Note: the PDK is modified. The flow below ran on ASAP7 with modified .lib files, in which the cells' delays, pin capacitances and power were randomly rescaled. The results are therefore not those of the original ASAP7. The other PDK files (.lef, .gds, wire RC) are unchanged.

===== src/rtl/sc_serialtx.sv =====
// sc_serialtx -- asynchronous serial transmitter for the output register value.
//
// Sends DATAWIDTH bits as a frame of 1 start bit (0), the data bits LSB first
// and 1 stop bit (1). Every bit lasts CLKS_PER_BIT clocks. A frame is started
// by an active-low send request that must first have been seen high (arming),
// so a send held low produces exactly one frame.
//
// Ports:
//   SC_SERIALTX_CLOCK_50      in   system clock, rising edge
//   SC_SERIALTX_RESET_InHigh  in   synchronous active-high reset
//   SC_SERIALTX_data_InBUS    in   value to transmit, captured at frame start
//   SC_SERIALTX_send_InLow    in   active-low send request
//   SC_SERIALTX_tx_Out        out  serial line, idle high, driven from a flop
//   SC_SERIALTX_busy_Out      out  high while a frame is on the line
//   SC_SERIALTX_done_Out      out  one-cycle pulse after the last stop-bit cycle
module sc_serialtx #(
  parameter int DATAWIDTH    = 8,
  parameter int CLKS_PER_BIT = 16
) (
  input  logic                 SC_SERIALTX_CLOCK_50,
  input  logic                 SC_SERIALTX_RESET_InHigh,
  input  logic [DATAWIDTH-1:0] SC_SERIALTX_data_InBUS,
  input  logic                 SC_SERIALTX_send_InLow,
  output logic                 SC_SERIALTX_tx_Out,
  output logic                 SC_SERIALTX_busy_Out,
  output logic                 SC_SERIALTX_done_Out
);

  localparam int TIMERW = $clog2(CLKS_PER_BIT);
  localparam int IDXW   = (DATAWIDTH > 1) ? $clog2(DATAWIDTH) : 1;

  localparam logic [TIMERW-1:0] TIMER_ZERO = TIMERW'(0);
  localparam logic [TIMERW-1:0] TIMER_ONE  = TIMERW'(1);
  localparam logic [TIMERW-1:0] TIMER_LAST = TIMERW'(CLKS_PER_BIT - 1);
  localparam logic [IDXW-1:0]   INDEX_ZERO = IDXW'(0);
  localparam logic [IDXW-1:0]   INDEX_ONE  = IDXW'(1);
  localparam logic [IDXW-1:0]   INDEX_LAST = IDXW'(DATAWIDTH - 1);

  localparam logic [1:0] ST_IDLE  = 2'd0;
  localparam logic [1:0] ST_START = 2'd1;
  localparam logic [1:0] ST_DATA  = 2'd2;
  localparam logic [1:0] ST_STOP  = 2'd3;

  logic [1:0]           state_r,   stateNext_s;
  logic [TIMERW-1:0]    timer_r,   timerNext_s;
  logic [IDXW-1:0]      bitIndex_r, bitIndexNext_s;
  logic [DATAWIDTH-1:0] shift_r,   shiftNext_s;
  logic                 armed_r,   armedNext_s;
  logic                 tx_r,      txNext_s;
  logic                 busy_r,    busyNext_s;
  logic                 done_r,    doneNext_s;

  logic                 bitEnd_s;
  logic                 frameStart_s;
  logic [DATAWIDTH-1:0] shifted_s;

  assign bitEnd_s     = (timer_r == TIMER_LAST);
  assign frameStart_s = (state_r == ST_IDLE) && !SC_SERIALTX_send_InLow && armed_r;
  assign shifted_s    = shift_r >> 1;

  // Next-state and next-output computation for the frame sequencer.
  always_comb begin
    stateNext_s    = state_r;
    timerNext_s    = timer_r;
    bitIndexNext_s = bitIndex_r;
    shiftNext_s    = shift_r;
    txNext_s       = tx_r;
    busyNext_s     = busy_r;
    doneNext_s     = 1'b0;

    case (state_r)
      ST_IDLE: begin
        if (frameStart_s) begin
          shiftNext_s = SC_SERIALTX_data_InBUS;
          stateNext_s = ST_START;
          busyNext_s  = 1'b1;
          txNext_s    = 1'b0;
          timerNext_s = TIMER_ZERO;
        end else begin
          txNext_s   = 1'b1;
          busyNext_s = 1'b0;
        end
      end
      ST_START: begin
        if (bitEnd_s) begin
          stateNext_s    = ST_DATA;
          timerNext_s    = TIMER_ZERO;
          bitIndexNext_s = INDEX_ZERO;
          txNext_s       = shift_r[0];
        end else begin
          timerNext_s = timer_r + TIMER_ONE;
        end
      end
      ST_DATA: begin
        if (bitEnd_s) begin
          timerNext_s = TIMER_ZERO;
          shiftNext_s = shifted_s;
          if (bitIndex_r == INDEX_LAST) begin
            stateNext_s    = ST_STOP;
            bitIndexNext_s = INDEX_ZERO;
            txNext_s       = 1'b1;
          end else begin
            bitIndexNext_s = bitIndex_r + INDEX_ONE;
            // Next bit is the new LSB after the shift.
            txNext_s       = shifted_s[0];
          end
        end else begin
          timerNext_s = timer_r + TIMER_ONE;
        end
      end
      ST_STOP: begin
        if (bitEnd_s) begin
          stateNext_s = ST_IDLE;
          timerNext_s = TIMER_ZERO;
          busyNext_s  = 1'b0;
          doneNext_s  = 1'b1;
          txNext_s    = 1'b1;
        end else begin
          timerNext_s = timer_r + TIMER_ONE;
        end
      end
      default: begin
        stateNext_s = ST_IDLE;
        timerNext_s = TIMER_ZERO;
        txNext_s    = 1'b1;
        busyNext_s  = 1'b0;
      end
    endcase
  end

  // Arming: any high sample of send re-arms; starting a frame consumes the arm.
  always_comb begin
    armedNext_s = armed_r;
    if (SC_SERIALTX_send_InLow) begin
      armedNext_s = 1'b1;
    end else if (frameStart_s) begin
      armedNext_s = 1'b0;
    end else begin
      armedNext_s = armed_r;
    end
  end

  // State registers with synchronous reset; reset abandons any frame silently.
  always_ff @(posedge SC_SERIALTX_CLOCK_50) begin
    if (SC_SERIALTX_RESET_InHigh) begin
      state_r    <= ST_IDLE;
      timer_r    <= TIMER_ZERO;
      bitIndex_r <= INDEX_ZERO;
      shift_r    <= {DATAWIDTH{1'b0}};
      armed_r    <= 1'b0;
      tx_r       <= 1'b1;
      busy_r     <= 1'b0;
      done_r     <= 1'b0;
    end else begin
      state_r    <= stateNext_s;
      timer_r    <= timerNext_s;
      bitIndex_r <= bitIndexNext_s;
      shift_r    <= shiftNext_s;
      armed_r    <= armedNext_s;
      tx_r       <= txNext_s;
      busy_r     <= busyNext_s;
      done_r     <= doneNext_s;
    end
  end

  assign SC_SERIALTX_tx_Out   = tx_r;
  assign SC_SERIALTX_busy_Out = busy_r;
  assign SC_SERIALTX_done_Out = done_r;

endmodule


===== config.mk =====
export PLATFORM = asap7
export DESIGN_NAME = sc_serialtx
export DESIGN_NICKNAME = d
export VERILOG_FILES = /design/src/rtl/sc_serialtx.sv
export SDC_FILE = /design/constraint.sdc
export NUM_CORES = 1
export LEC_CHECK = 0
export BUFFER_PORTS_ARGS = -buffer_cell BUFx2_ASAP7_75t_R
export CELL_PAD_IN_SITES_DETAIL_PLACEMENT = 0
export CELL_PAD_IN_SITES_GLOBAL_PLACEMENT = 1
export CORE_MARGIN = 0.75
export CORE_UTILIZATION = 40
export CORNER = TC
export DETAILED_ROUTE_END_ITERATION = 12
export PLACE_DENSITY = 0.68
export SETUP_SLACK_MARGIN = 5.0
export SYNTH_ARGS = -nofsm -noshare
export SYNTH_HDL_FRONTEND = slang
export SYNTH_SLANG_ARGS = --single-unit
export TC_NLDM_LIB_FILES = /design/modified/asap7sc7p5t_AO_RVT_TT_nldm_211120.lib /design/modified/asap7sc7p5t_INVBUF_RVT_TT_nldm_220122.lib /design/modified/asap7sc7p5t_OA_RVT_TT_nldm_211120.lib /design/modified/asap7sc7p5t_SIMPLE_RVT_TT_nldm_211120.lib /design/modified/asap7sc7p5t_SEQ_RVT_TT_nldm_220123.lib

===== constraint.sdc =====
# times in ps, capacitances in fF
create_clock -name SC_SERIALTX_CLOCK_50 -period 270 [get_ports SC_SERIALTX_CLOCK_50]
set_clock_uncertainty 20 [all_clocks]
set_input_delay 13.5 -clock SC_SERIALTX_CLOCK_50 [delete_from_list [all_inputs] [get_ports SC_SERIALTX_CLOCK_50]]
set_output_delay 13.5 -clock SC_SERIALTX_CLOCK_50 [all_outputs]
set_load 1 [all_outputs]

===== asap7_excerpts/config.mk =====
# From asap7/config.mk (excerpt)
# The design's config.mk overrides what is set with ?=.
export DONT_USE_CELLS          = *x1p*_ASAP7* *xp*_ASAP7*
export DONT_USE_CELLS          += SDF* ICG*
export MIN_ROUTING_LAYER       ?= M2
export MIN_CLK_ROUTING_LAYER   ?= M4
export MAX_ROUTING_LAYER       ?= M7

===== asap7_excerpts/tech.lef =====
# From asap7/lef/asap7_tech_1x_201209.lef (excerpt)
LAYER M1
  TYPE ROUTING ;
  DIRECTION VERTICAL ;
  PITCH 0.036 ;
  WIDTH 0.018 ;
END M1
LAYER M2
  TYPE ROUTING ;
  DIRECTION HORIZONTAL ;
  WIDTH 0.018 ;
  PITCH 0.045 0.036 ;
END M2
LAYER M3
  TYPE ROUTING ;
  DIRECTION VERTICAL ;
  PITCH 0.036 ;
  WIDTH 0.018 ;
END M3
LAYER M4
  TYPE ROUTING ;
  DIRECTION HORIZONTAL ;
  PITCH 0.048 ;
  WIDTH 0.024 ;
END M4
LAYER M5
  TYPE ROUTING ;
  DIRECTION VERTICAL ;
  PITCH 0.048 ;
  WIDTH 0.024 ;
END M5
LAYER M6
  TYPE ROUTING ;
  DIRECTION HORIZONTAL ;
  PITCH 0.064 ;
  WIDTH 0.032 ;
END M6
LAYER M7
  TYPE ROUTING ;
  DIRECTION VERTICAL ;
  PITCH 0.064 ;
  WIDTH 0.032 ;
  TYPE ROUTING ;
  DIRECTION VERTICAL ;
END M7
# From asap7/lef/asap7sc7p5t_28_R_1x_220121a.lef (excerpt)
SITE asap7sc7p5t
  CLASS CORE ;
  SIZE 0.054 BY 0.270 ;
END asap7sc7p5t

===== asap7_excerpts/setRC.tcl =====
# From asap7/setRC.tcl (excerpt)
# Resistance in kohm and capacitance in fF, per um of wire. Final timing uses extracted values instead.
set_layer_rc -layer M2 -resistance 4.62311E-02 -capacitance 1.84542E-01
set_layer_rc -layer M3 -resistance 3.63251E-02 -capacitance 1.53955E-01
set_layer_rc -layer M4 -resistance 2.03083E-02 -capacitance 1.89434E-01
set_layer_rc -layer M5 -resistance 1.93005E-02 -capacitance 1.71593E-01
set_layer_rc -layer M6 -resistance 1.18619E-02 -capacitance 1.76146E-01
set_layer_rc -layer M7 -resistance 1.25311E-02 -capacitance 1.47030E-01
set_wire_rc -signal -resistance 3.23151E-02 -capacitance 1.73323E-01
set_wire_rc -clock -resistance 5.13971E-02 -capacitance 1.44549E-01

===== asap7_excerpts/modified/cells.lib =====
/* modified .lib (not the original values) */
/* An excerpt, not the whole library; the values are the modified ones that the flow read. Cells:
   for some kinds of gate, the type with the most instances after synthesis of the first run. It
   also covers part of the worst setup path after layout of the first run. Some of that path's arcs
   have their delay table, with only the index points near the path's slews and loads. Further
   tables are examples, with their first few index points only. All files have the units and
   conditions of the first. Other cells, attributes and tables are omitted. */
/* /design/modified/asap7sc7p5t_AO_RVT_TT_nldm_211120.lib (modified) */
library (asap7sc7p5t_AO_RVT_TT_nldm_211120) {
  delay_model : table_lookup;
  capacitive_load_unit (1,ff);
  leakage_power_unit : "1pW";
  time_unit : "1ps";
  voltage_unit : "1V";
  nom_voltage : 0.7;
  lu_table_template (delay_template_7x7_x1) {
    variable_1 : input_net_transition;
    variable_2 : total_output_net_capacitance;
  }
  power_lut_template (power_template_7x7_x1) {
    variable_1 : input_transition_time;
    variable_2 : total_output_net_capacitance;
  }
  cell (AO21x1_ASAP7_75t_R) {
    area : 0.08748;
    leakage_power () {
      value : 70.3731;
    }
    pin (Y) {
      direction : output;
      function : "(A1 * A2) + (B)";
      internal_power () {
        related_pin : "B";
        when : "(!A1 * !A2)";
        rise_power (power_template_7x7_x1) {
          index_1 ("5, 10, 20");
          index_2 ("0.72, 1.44");
          values ( \
            "0.125329, 0.130356", \
            "0.120171, 0.124914", \
            "0.115117, 0.119114" \
          );
        }
      }
    }
    pin (A1) {
      direction : input;
      capacitance : 0.550465;
    }
    pin (A2) {
      direction : input;
      capacitance : 0.56432;
    }
    pin (B) {
      direction : input;
      capacitance : 0.56503;
    }
  }
  cell (AOI21x1_ASAP7_75t_R) {
    area : 0.11664;
    pin (Y) {
      direction : output;
      function : "(!A1 * !B) + (!A2 * !B)";
      timing () {
        related_pin : "A2";
        timing_sense : negative_unate;
        timing_type : combinational;
        cell_rise (delay_template_7x7_x1) {
          index_1 ("5, 10");
          index_2 ("0.36, 0.72, 1.44");
          values ( \
            "5.64241, 6.56218, 8.3728", \
            "6.5312, 7.43981, 9.27277" \
          );
        }
      }
    }
    pin (A1) {
      direction : input;
      capacitance : 1.10139;
    }
    pin (A2) {
      direction : input;
      capacitance : 0.953656;
    }
    pin (B) {
      direction : input;
      capacitance : 1.12303;
    }
  }
}
/* /design/modified/asap7sc7p5t_INVBUF_RVT_TT_nldm_220122.lib (modified) */
library (asap7sc7p5t_INVBUF_RVT_TT_nldm_211120) {
  lu_table_template (delay_template_7x7_x1) {
    variable_1 : input_net_transition;
    variable_2 : total_output_net_capacitance;
  }
  cell (BUFx2_ASAP7_75t_R) {
    area : 0.0729;
    leakage_power () {
      value : 77.7628;
    }
    pin (Y) {
      direction : output;
      function : "A";
      timing () {
        related_pin : "A";
        timing_sense : positive_unate;
        timing_type : combinational;
        cell_rise (delay_template_7x7_x1) {
          index_1 ("5, 10");
          index_2 ("1.44, 2.88");
          values ( \
            "13.8827, 16.6007", \
            "15.3399, 18.0009" \
          );
        }
      }
    }
    pin (A) {
      direction : input;
      capacitance : 0.400709;
    }
  }
  cell (INVx1_ASAP7_75t_R) {
    area : 0.04374;
    leakage_power () {
      value : 37.3459;
    }
    pin (Y) {
      direction : output;
      function : "!A";
      timing () {
        related_pin : "A";
        timing_sense : negative_unate;
        timing_type : combinational;
        cell_rise (delay_template_7x7_x1) {
          index_1 ("5, 10, 20");
          index_2 ("0.72, 1.44");
          values ( \
            "4.14429, 5.90475", \
            "5.21962, 6.96954", \
            "6.95592, 9.16116" \
          );
        }
      }
    }
    pin (A) {
      direction : input;
      capacitance : 0.570334;
    }
  }
}
/* /design/modified/asap7sc7p5t_OA_RVT_TT_nldm_211120.lib (modified) */
library (asap7sc7p5t_OA_RVT_TT_nldm_211120) {
  lu_table_template (delay_template_7x7_x1) {
    variable_1 : input_net_transition;
    variable_2 : total_output_net_capacitance;
  }
  cell (OA211x2_ASAP7_75t_R) {
    area : 0.11664;
    leakage_power () {
      value : 79.223;
    }
    pin (Y) {
      direction : output;
      function : "(A1 * B * C) + (A2 * B * C)";
      timing () {
        related_pin : "A1";
        timing_sense : positive_unate;
        timing_type : combinational;
        cell_rise (delay_template_7x7_x1) {
          index_1 ("5, 10");
          index_2 ("1.44, 2.88, 5.76");
          values ( \
            "15.6295, 18.1169, 22.2698", \
            "16.4666, 18.9571, 23.1051" \
          );
        }
      }
    }
    pin (A1) {
      direction : input;
      capacitance : 0.468568;
    }
    pin (A2) {
      direction : input;
      capacitance : 0.496232;
    }
    pin (B) {
      direction : input;
      capacitance : 0.37806;
    }
    pin (C) {
      direction : input;
      capacitance : 0.388276;
    }
  }
}
/* /design/modified/asap7sc7p5t_SIMPLE_RVT_TT_nldm_211120.lib (modified) */
library (asap7sc7p5t_SIMPLE_RVT_TT_nldm_211120) {
  lu_table_template (delay_template_7x7_x1) {
    variable_1 : input_net_transition;
    variable_2 : total_output_net_capacitance;
  }
  power_lut_template (power_template_7x7_x1) {
    variable_1 : input_transition_time;
    variable_2 : total_output_net_capacitance;
  }
  cell (AND3x1_ASAP7_75t_R) {
    area : 0.08748;
    leakage_power () {
      value : 62.4712;
    }
    pin (Y) {
      direction : output;
      function : "(A * B * C)";
      timing () {
        related_pin : "A";
        timing_sense : positive_unate;
        timing_type : combinational;
        cell_rise (delay_template_7x7_x1) {
          index_1 ("5, 10, 20");
          index_2 ("0.72, 1.44, 2.88");
          values ( \
            "21.0271, 24.6582, 30.868", \
            "22.271, 25.9476, 32.0861", \
            "25.0225, 28.5933, 34.7923" \
          );
        }
      }
      internal_power () {
        related_pin : "C";
        rise_power (power_template_7x7_x1) {
          index_1 ("5, 10, 20");
          index_2 ("0.72, 1.44, 2.88");
          values ( \
            "0.165378, 0.172592, 0.180345", \
            "0.159939, 0.166823, 0.174623", \
            "0.151922, 0.158167, 0.162042" \
          );
        }
      }
    }
    pin (A) {
      direction : input;
      capacitance : 0.566165;
    }
    pin (B) {
      direction : input;
      capacitance : 0.530894;
    }
    pin (C) {
      direction : input;
      capacitance : 0.530198;
    }
  }
  cell (NAND2x1_ASAP7_75t_R) {
    area : 0.08748;
    leakage_power () {
      value : 59.3031;
    }
    pin (Y) {
      direction : output;
      function : "(!A) + (!B)";
      timing () {
        related_pin : "A";
        timing_sense : negative_unate;
        timing_type : combinational;
        cell_rise (delay_template_7x7_x1) {
          index_1 ("5, 10, 20");
          index_2 ("0.72, 1.44");
          values ( \
            "9.13185, 11.7403", \
            "10.6414, 13.3355", \
            "13.8606, 16.504" \
          );
        }
      }
    }
    pin (A) {
      direction : input;
      capacitance : 0.821852;
    }
    pin (B) {
      direction : input;
      capacitance : 0.821975;
    }
  }
  cell (NOR2x1_ASAP7_75t_R) {
    area : 0.08748;
    leakage_power () {
      value : 41.0314;
    }
    pin (Y) {
      direction : output;
      function : "(!A * !B)";
      timing () {
        related_pin : "A";
        timing_sense : negative_unate;
        timing_type : combinational;
        cell_rise (delay_template_7x7_x1) {
          index_1 ("5, 10");
          index_2 ("0.72, 1.44");
          values ( \
            "5.03291, 6.55435", \
            "5.84828, 7.38173" \
          );
        }
      }
    }
    pin (A) {
      direction : input;
      capacitance : 0.821115;
    }
    pin (B) {
      direction : input;
      capacitance : 0.834088;
    }
  }
  cell (OR3x1_ASAP7_75t_R) {
    area : 0.08748;
    leakage_power () {
      value : 84.9564;
    }
    pin (Y) {
      direction : output;
      function : "(A) + (B) + (C)";
      timing () {
        related_pin : "C";
        timing_sense : positive_unate;
        timing_type : combinational;
        cell_fall (delay_template_7x7_x1) {
          index_1 ("10, 20");
          index_2 ("0.72, 1.44");
          values ( \
            "29.074, 32.6708", \
            "31.1625, 34.7543" \
          );
        }
      }
    }
    pin (A) {
      direction : input;
      capacitance : 0.437717;
    }
    pin (B) {
      direction : input;
      capacitance : 0.409266;
    }
    pin (C) {
      direction : input;
      capacitance : 0.409478;
    }
  }
  cell (XNOR2x2_ASAP7_75t_R) {
    area : 0.16038;
    leakage_power () {
      value : 189.23;
    }
    pin (Y) {
      direction : output;
      function : "(A * B) + (!A * !B)";
      timing () {
        related_pin : "A";
        timing_sense : positive_unate;
        timing_type : combinational;
        when : "B";
        cell_rise (delay_template_7x7_x1) {
          index_1 ("5, 10");
          index_2 ("1.44, 2.88, 5.76");
          values ( \
            "15.6409, 18.2805, 22.8136", \
            "16.4655, 19.1048, 23.6388" \
          );
        }
      }
    }
    pin (A) {
      direction : input;
      capacitance : 0.778124;
    }
    pin (B) {
      direction : input;
      capacitance : 0.752278;
    }
  }
}
/* /design/modified/asap7sc7p5t_SEQ_RVT_TT_nldm_220123.lib (modified) */
library (asap7sc7p5t_SEQ_RVT_TT_nldm_220123) {
  lu_table_template (delay_template_7x7) {
    variable_1 : input_net_transition;
    variable_2 : total_output_net_capacitance;
  }
  power_lut_template (passive_power_template_7x1) {
    variable_1 : input_transition_time;
  }
  cell (DFFHQNx1_ASAP7_75t_R) {
    area : 0.2916;
    leakage_power () {
      value : 156.221;
    }
    pin (QN) {
      direction : output;
      function : "IQN";
      timing () {
        related_pin : "CLK";
        timing_sense : non_unate;
        timing_type : rising_edge;
        cell_fall (delay_template_7x7) {
          index_1 ("20, 40, 80");
          index_2 ("2.88, 5.76, 11.52");
          values ( \
            "47.3262, 56.5242, 71.7932", \
            "51.4908, 60.6904, 75.9706", \
            "57.2192, 66.4244, 81.6982" \
          );
        }
      }
    }
    pin (CLK) {
      direction : input;
      capacitance : 0.417768;
      internal_power () {
        when : "(!D * !QN)";
        fall_power (passive_power_template_7x1) {
          index_1 ("5, 10, 20");
          values ( \
            "0.889447, 0.884128, 0.874984" \
          );
        }
      }
    }
    pin (D) {
      direction : input;
      capacitance : 0.491763;
    }
    ff (IQN,IQNN) {
      clocked_on : "CLK";
      next_state : "!D";
    }
  }
}

# results with the modified .lib
* The excerpt's cells in the synthesized netlist of the first run
** Cells by type
- DFFHQNx1 :: count 21, total area 6.124 µm²
- INVx1 :: count 20, total area 0.875 µm²
- AO21x1 :: count 15, total area 1.312 µm²
- AND3x1 :: count 14, total area 1.225 µm²
- NAND2x1 :: count 11, total area 0.962 µm²
- OA211x2 :: count 10, total area 1.166 µm²
- BUFx2 :: count 7, total area 0.510 µm²
- NOR2x1 :: count 5, total area 0.437 µm²
- OR3x1 :: count 3, total area 0.262 µm²
- AOI21x1 :: count 2, total area 0.233 µm²
- XNOR2x2 :: count 1, total area 0.160 µm²
- other types (17) :: count 34, total area 3.995 µm²
- total :: count 143, total area 17.263 µm²

* Worst setup path after layout of the first run, arc by arc
With extracted wires. A load is pins plus wire; the timer also models wire resistance, so a delay can differ from the table's value at that load.
** Start of the path
- Path type :: flip-flop to flip-flop
- Clock arrival at the launching flip-flop :: 35.9 ps
** Arc by arc
- DFFHQNx1 :: arc CLK -> QN, transitions rise -> fall, wire delay to the input 0.0 ps, input transition 27.6 ps, load capacitance 3.24 fF, arc delay 49.9 ps
- OR4x1 :: arc D -> Y, transitions fall -> fall, wire delay to the input 0.4 ps, input transition 28.3 ps, load capacitance 1.41 fF, arc delay 44.8 ps
- BUFx3 :: arc A -> Y, transitions fall -> fall, wire delay to the input 0.1 ps, input transition 19.1 ps, load capacitance 6.25 fF, arc delay 22.5 ps
- OR3x1 :: arc C -> Y, transitions fall -> fall, wire delay to the input 0.9 ps, input transition 16.0 ps, load capacitance 0.64 fF, arc delay 29.9 ps
- AO21x1 :: arc A1 -> Y, transitions fall -> fall, wire delay to the input 0.0 ps, input transition 11.2 ps, load capacitance 1.03 fF, arc delay 14.6 ps
- AOI21x1 :: arc A2 -> Y, transitions fall -> rise, wire delay to the input 0.1 ps, input transition 8.1 ps, load capacitance 0.48 fF, arc delay 6.5 ps
- BUFx2 :: arc A -> Y, transitions rise -> rise, wire delay to the input 0.0 ps, input transition 9.0 ps, load capacitance 0.54 fF, arc delay 13.4 ps
** End of the path
- Arrival time :: 219.1 ps
- Required time :: 278.4 ps
- Setup slack :: 59.4 ps

# results with the modified .lib
==> qor.txt, run 1 <==
Status -> finished, final reports clean
Most common cell in the netlist -> DFFHQNx1
Clk root buf -> BUFx2
GRT Util Overall -> 0.05854
RR Endpoint -> bitIndex_r[0]
Setup Fix Bufs, Post-CTS -> 0
Worst Tran Pin Value -> 67.53 ps
Clock Path Buffers -> 2
Seq cells post-synth -> 21
Die Y -> 8.069 µm
Post-synthesis adder-cell area fraction -> 0
Critical Path RT -> 278 ps
Worst-path fanout max -> 9
Worst slew margin -> 0.7890
Syn Area/Cell -> 0.1207 µm²
Power Dens Cells -> 13140 nW/µm²
Post-synth cell types -> 28
Xor/xnor cell area share of the yosys netlist -> 0.009291
Final ANT Viol Nets -> 0
Routed wire length per instance -> 1.318 µm
Final non-filler cell area -> 20.19 µm²
Dpl cell area -> 18.20 µm²
Synth top area cells -> DFFHQNx1 (35%), AO21x1 (7.6%), AND3x1 (7.1%)
Vias in the first global route -> 1264
Yosys top cell area share -> 0.3547
Drt first-iter violations -> 16
Simple-gate portion of the synthesized area -> 0.2483
Layout cell share with drive strength beyond 1 -> 0.4201
VDD IR max -> 2.439 mV
Fill cells -> 256
Port Buffer Count -> 13
Congestion Overflow GR -> 0
Ys async rst share -> 0
Worst setup path start -> timer_r[0]
First-pass GRT wire length -> 495 µm
Syn_nets -> 154
Worst R2R Setup Slack -> 59 ps
Cell depth of the worst hold path -> 5
Synthesized instance count -> 143
Fin. max-slew vios -> 0
Leakage -> 0.01083 µW
Core Footprint -> 42.34 µm²
Sink Count -> 21
TritonRoute pass-1 iters -> 2
Post-DP HPWL -> 203.2 µm
DRC viols -> 0
Layout Cells excl Fill -> 217
Area growth, synth to finish -> 16.97%
Top FF cell, synth -> DFFHQNx1
Die Width -> 8.069 µm
Worst hold path class -> in -> reg
Setup TNS Final -> 0 ps
Vias -> 1245
Compound-Gate Fraction of Synth Area -> 0.2449
Largest net degree at the start of global routing -> 19
Final Hold Viols -> 0
Max cap viols -> 0
Ports -> 14
Number of diodes -> 0
WL final -> 286 µm
Placed Cells -> 190
CTS tree -> built
WP data arrival -> 219 ps
Inserted Clock Buffers -> 3
Vias per std cell -> 5.737
Fin crit period -> 210.6 ps
Fmax -> 4.748 GHz
HP Start -> SC_SERIALTX_send_InLow
Initial Utilization -> 0.4077
Row count -> 24
Syn. warnings -> 1
RSZ-0062 raised after global routing -> no
Die area -> 65.11 µm²
Register area share after synthesis -> 0.3547
Tcrit/Tclk final -> 0.7801
Gpl congestion -> 0.4795
FF-to-FF Start -> timer_r[0]
# H-tree levels -> 1
Worst setup path category -> reg -> reg
WHS Endpoint -> shift_r[7]
Nets -> 181
CP Launch Type -> flop
Final setup vio count -> 0
Top cell types by occurrence after synthesis -> DFFHQNx1 (21), INVx1 (20), AO21x1 (15)
Worst skew pair latency -> 36 ps
Crit end category -> flop
Largest family of logic cells by synthesized area -> simple AND/OR/NAND/NOR gates
Mapped Area -> 17.26 µm²
Clk pin slew, worst setup/hold paths -> 28 ps
Worst r2r path cells -> 6
Area leader, netlist -> DFFHQNx1
[registers in the layout (all words and copies together), names as in the netlist]
register,cells
timer_r,4
SC_SERIALTX_busy_Out,1
SC_SERIALTX_tx_Out,1
bitIndex_r,3
state_r,2
shift_r,8
SC_SERIALTX_done_Out,1
armed_r,1
[power breakdown]
part | internal [µW] | leakage [µW] | switching [µW]
combinational | 33.3 | 0.00747 | 21.4
clock | 19.7 | 0.000185 | 26.1
sequential | 159 | 0.00317 | 5.30
total | 213 | 0.0108 | 52.7
[layer usage]
metal / share of wire / wire, µm / GRT usage
M4: 0.042 / 12 / 0.01512
M6: 0 / 0 / 0
M3: 0.53 / 152 / 0.1277
M2: 0.40 / 115 / 0.1183
M7: 0 / 0 / 0
M5: 0.021 / 6 / 0.01993
[cell families (layout without fill, tap and decap cells)]
family / after synthesis / after routing
and+or+nand+nor: 46 / 46
AOI/OAI and AO/OA: 39 / 39
buffers and inverters: 36 / 62
DFF: 21 / 21
xor gates and xnor gates: 1 / 1
[timing repair]
action                    4_1_cts  5_1_grt
resized for setup               0        0
hold endpoints to repair       16        1
hold buffers                   22        1
[per-stage QoR]
step / util / hold WS (ps) / setup WS [ps] / total power (µW)
after global routing: 0.4769 / 2.854 / 53.46 / 271.9
final: 0.4769 / 3.835 / 59.39 / 265.3
after CTS: 0.4752 / 0.2507 / 58.12 / 265.8
after global placement: 0.4298 / 10.44 / 69.07 / 220.1
after floorplan: - / -1.760 / 66.90 / 224.5
after detailed placement: 0.4298 / 10.50 / 68.33 / 220.3
[area by class of cell]
type	instances	area [µm²]	area share
multi-input cells	86	8.675	0.4296
flip-flops and latches	21	6.124	0.3032
repair buffers	38	2.799	0.1386
well taps	48	1.400	0.06931
inverters	20	0.8748	0.04332
clock buffers	4	0.3208	0.01588
[critical path, cell delays in order, from the launching register on]
cell      delay [ps]
DFFHQNx1          50
OR4x1             45
BUFx3             22
OR3x1             30
AO21x1            15
AOI21x1            7
BUFx2             13
[layout by cell type, fill, tap and decap left out, types with 2 or more instances in the layout]
cell type and count:
AND2x2 4, AND3x1 14, AO21x1 15, AO32x1 2, AOI21x1 2, BUFx2 39, BUFx3 2, DFFHQNx1 21
INVx1 20, NAND2x1 11, NOR2x1 5, OA211x2 10, OA21x2 6, OR2x2 2, OR3x1 3, OR4x1 2
[worst max path at each step]
stage / to / slack (ps) / cells past startpoint
final: bitIndex_r[0] / 59 / 6
after global routing: bitIndex_r[0] / 53 / 6
after CTS: bitIndex_r[0] / 58 / 6
after detailed placement: shift_r[0] / 68 / 5
after global placement: shift_r[3] / 69 / 5
after floorplan: bitIndex_r[2] / 67 / 5
Power figures use the tool's default switching activity.
==> run 2, diff against run 1 <==
clock period = 210 ps   (was 270 ps; I/O delays follow)
# results with the modified .lib
==> qor.txt, run 2 (same netlist as run 1, synthesis figures left out) <==
Post-DP HPWL -> 206.1 µm
Commonest non-fill, non-tap cell in the layout -> BUFx2
Final setup vio count -> 0
Max cap viols -> 0
FF+latch area -> 6.124 µm²
Critical Path RT -> 218 ps
Fin crit period -> 199.7 ps
Grt M2 use -> 0.1270
Vias -> 1289
First-pass GRT wire length -> 509 µm
Fill cells -> 246
Cell depth of the worst hold path -> 5
Number of flip-flops in the largest register -> 8
Clock Path Buffers -> 2
WL final -> 292 µm
Routed wire length per instance -> 1.281 µm
Largest Register -> shift_r
Die area -> 65.11 µm²
GR Util M3 -> 0.1219
Fmax -> 5.008 GHz
Vias in the first global route -> 1265
Port Buffer Count -> 13
Area growth, synth to finish -> 22.46%
Fin. max-slew vios -> 0
Core Footprint -> 42.34 µm²
Worst slew margin -> 0.8013
Area of the multi-input gates -> 8.675 µm²
Sink Count -> 21
Die Width -> 8.069 µm
Die Y -> 8.069 µm
Final ANT Viol Nets -> 0
Vias per std cell -> 5.654
Congestion Overflow GR -> 0
CP Launch Type -> flop
Ports -> 14
Worst r2r path cells -> 6
Layout cell share with drive strength beyond 1 -> 0.4556
TritonRoute pass-1 iters -> 3
Status -> finished, final reports clean
VDD IR max -> 3.272 mV
Row count -> 24
Global route hottest layer -> M2
Nets -> 192
Tcrit/Tclk final -> 0.9508
Most frequent cells in the layout -> BUFx2 (40), DFFHQNx1 (21), INVx1 (20), AO21x1 (15), AND3x1 (14)
Final Hold Viols -> 0
RSZ-0062 raised after global routing -> no
CTS tree -> built
WP data arrival -> 208 ps
Leakage -> 0.01192 µW
Drt first-iter violations -> 27
Crit end category -> flop
Worst Tran Pin Value -> 63.59 ps
DRC viols -> 0
Placed Cells -> 198
Clk pin slew, worst setup/hold paths -> 27 ps
Initial Utilization -> 0.4077
Largest net degree at the start of global routing -> 17
Worst hold path class -> in -> reg
Gpl congestion -> 0.4819
Worst setup path category -> reg -> reg
Worst skew pair latency -> 36 ps
Inserted Clock Buffers -> 3
Setup TNS Final -> 0 ps
Biggest regs -> shift_r: 8 flops, timer_r: 4 flops, bitIndex_r: 3 flops
GRT Util Overall -> 0.05879
Worst-path fanout max -> 9
# H-tree levels -> 1
GR Util M4 -> 0.01827
Power Dens Cells -> 16270 nW/µm²
Number of diodes -> 0
Layout Cells excl Fill -> 228
Clk root buf -> BUFx2
## run 2: changes by cell type in the layout (fill, tap and decap cells not counted)
cell   delta
BUFx2     +1
BUFx3    +10
## run 2: area by class of cell
cell class | count | area share
clock buffers | 4 | 0.01517
well taps | 48 | 0.06621
repair buffers | 49 | 0.1772
flip-flops and latches | 21 | 0.2897
multi-input cells | 86 | 0.4103
inverters | 20 | 0.04138
## run 2: what timing repair did
item	in CTS	in global routing
endpoints found under the setup margin	0	1
hold endpoints to repair	19	1
hold buffers	23	1
setup buffers	0	2
resized for setup	0	0
## run 2: routing by layer
layer  vias up  wire length (µm)
M1         552                 -
M2         689               122
M3          38               149
M4          10                14
M5           0                 5
M6           0                 0
M7           -                 0
## run 2: path summary, 6_finish.rpt
| path | from | endpoint | slack, ps |
|---|---|---|---|
| max | timer_r[0] | bitIndex_r[0] | 10 |
| min | SC_SERIALTX_RESET_InHigh | state_r[0] | 5 |
| max reg2reg | timer_r[0] | bitIndex_r[0] | 10 |
| min reg2reg | shift_r[7] | shift_r[7] | 26 |
## run 2: worst max-delay path, cell delays in order, from the launching register on
cell      delay [ps]
DFFHQNx1          41
OR4x1             43
BUFx3             22
OR3x1             30
AO21x1            15
AOI21x1            6
BUFx2             14
## run 2: where the power goes
group          internal, µW  switching, µW  leakage (µW)  total (µW)
Sequential              205           5.38       0.00317         210
Combinational          45.7           29.1       0.00856        74.9
Clock                  25.4           33.3      0.000185        58.7
Total                   276           67.8        0.0119         344
## run 2: per-stage QoR
stage | instance area, µm² | util | setup slack (ps) | total power, µW | hold WS [ps]
2_1_floorplan | 17.26 | - | 6.899 | 288.7 | -4.760
3_3_place_gp | 18.90 | 0.4463 | 19.23 | 285.8 | 7.811
3_5_place_dp | 18.90 | 0.4463 | 17.25 | 286.1 | 7.703
4_1_cts | 20.89 | 0.4935 | 8.158 | 344.4 | 0.9575
5_1_grt | 21.14 | 0.4993 | 5.261 | 352.9 | 5.607
6_report | 21.14 | 0.4993 | 10.33 | 344.0 | 4.867
==> run 3, diff against run 2 <==
REMOVE_ABC_BUFFERS = 1   (was default)
# results with the modified .lib
==> qor.txt, run 3 (same netlist as run 1, synthesis figures left out) <==
Status -> finished, final reports clean
# H-tree levels -> 1
Commonest non-fill, non-tap cell in the layout -> BUFx2
Tcrit/Tclk final -> 0.9458
Number of flip-flops in the largest register -> 8
Max cap viols -> 0
Row count -> 24
Vias per std cell -> 5.695
Worst-path fanout max -> 9
Power Dens Cells -> 16330 nW/µm²
Die Y -> 8.069 µm
DRC viols -> 0
Resized Gates After CTS -> 0
Dpl cell area -> 18.90 µm²
GR Util M3 -> 0.1209
Worst Tran Pin Value -> 65.14 ps
Gpl congestion -> 0.5144
Clock Path Buffers -> 2
Grt M2 use -> 0.1307
GR Util M4 -> 0.01701
Global route hottest layer -> M2
Layout cell share with drive strength beyond 1 -> 0.4494
Routed wire length per instance -> 1.274 µm
Largest net degree at the start of global routing -> 17
Pre-CTS WS -> 17.29 ps
Core Footprint -> 42.34 µm²
Final ANT Viol Nets -> 0
Logic pwr share -> 0.218
Nets -> 190
Congestion Overflow GR -> 0
Final Hold Viols -> 0
Worst skew pair latency -> 35 ps
Most frequent cells in the layout -> BUFx2 (39), DFFHQNx1 (21), INVx1 (20), AO21x1 (15), AND3x1 (14)
CP Launch Type -> flop
Die Width -> 8.069 µm
Clk root buf -> BUFx2
Switching share of power -> 0.1949
Critical Path RT -> 218 ps
Leakage -> 0.01177 µW
Clock power share -> 0.167
TritonRoute pass-1 iters -> 2
Initial Utilization -> 0.4077
Final non-filler cell area -> 20.98 µm²
Fin. max-slew vios -> 0
Vias -> 1287
Final setup vio count -> 0
Worst hold path class -> in -> reg
Post-DP HPWL -> 204.5 µm
RSZ-0062 raised after global routing -> no
Drt first-iter violations -> 27
Crit path cell chain -> OR4x1 > BUFx3 > OR3x1 > AO21x1 > AOI21x1 > BUFx2
Die area -> 65.11 µm²
GRT Util Overall -> 0.05926
Vias in the first global route -> 1242
First-pass GRT wire length -> 514 µm
Ports -> 14
Biggest regs -> shift_r: 8 flops, timer_r: 4 flops, bitIndex_r: 3 flops
CP max-delay cell -> DFFHQNx1
Clk pin slew, worst setup/hold paths -> 26 ps
Largest Register -> shift_r
Inserted Clock Buffers -> 3
Port Buffer Count -> 13
Internal power -> 275.9 µW
Number of diodes -> 0
Sink Count -> 21
Sw power -> 66.79 µW
Max incr delay on CP -> 45 ps
Fmax -> 5.035 GHz
Fin crit period -> 198.6 ps
CTS tree -> built
Crit end category -> flop
Area growth, synth to finish -> 21.54%
WL final -> 288 µm
WP data arrival -> 207 ps
Worst slew margin -> 0.7964
Sequential share of power -> 0.615
Worst setup path category -> reg -> reg
VDD IR max -> 2.950 mV
Worst Slack Setup Final -> 11.39 ps
[run 3: layer usage]
metal | share of wire | up-vias | wire, µm
M7 | 0 | - | 0
M6 | 0 | 0 | 0
M5 | 0.017 | 0 | 5
M4 | 0.059 | 9 | 17
M3 | 0.48 | 45 | 138
M2 | 0.44 | 685 | 126
M1 | - | 548 | -
[run 3: final timing paths]
path	start	end	slack, ps	cells after the start
worst max-delay path	timer_r[3]	bitIndex_r[0]	11	6
worst min-delay path	SC_SERIALTX_send_InLow	shift_r[7]	2	5
worst max register to register	timer_r[3]	bitIndex_r[0]	11	6
worst min register to register	shift_r[7]	shift_r[7]	26	2
[run 3: through the flow]
stage / power (µW) / hold WS, ps / setup TNS, ps / util / instances
6_report: 342.7 / 1.767 / 0 / 0.4955 / 226
5_1_grt: 352.2 / 0.7334 / 0 / 0.4955 / 226
4_1_cts: 344.3 / 0.5412 / 0 / 0.4935 / 225
3_5_place_dp: 286.1 / 7.588 / 0 / 0.4463 / 198
3_3_place_gp: 285.7 / 7.526 / 0 / 0.4463 / 198
2_1_floorplan: 271.1 / -14.22 / -8.815 / - / 127
[run 3: repair_timing]
item	CTS	global route
endpoints found under the setup margin	0	1
setup buffers	0	1
hold buffers	23	0
hold endpoints to repair	16	0
[run 3: worst max-delay path: cells and delay by family, from the launching register on]
kind / cells / cell delay, ps
AND/OR/NAND/NOR: 2 / 69
flip-flops: 1 / 45
buffers and inverters: 2 / 35
AO/OA/AOI/OAI: 2 / 21
[run 3: power groups by stage]
stage / registers [µW] / logic [µW] / clock network (µW)
floorplan: 221 / 49.6 / 0
CTS: 211 / 74.6 / 58.8
finish: 211 / 74.5 / 57.4
global placement: 219 / 67.0 / 0
global route: 211 / 78.8 / 62.1
detailed placement: 219 / 67.5 / 0
[run 3: layout make-up]
| cell class | instances | area [µm²] |
|---|---|---|
| well taps | 48 | 1.400 |
| multi-input cells | 86 | 8.675 |
| inverters | 20 | 0.8748 |
| fillers | 223 | 21.36 |
| repair buffers | 47 | 3.587 |
| clock buffers | 4 | 0.3208 |
| flip-flops and latches | 21 | 6.124 |
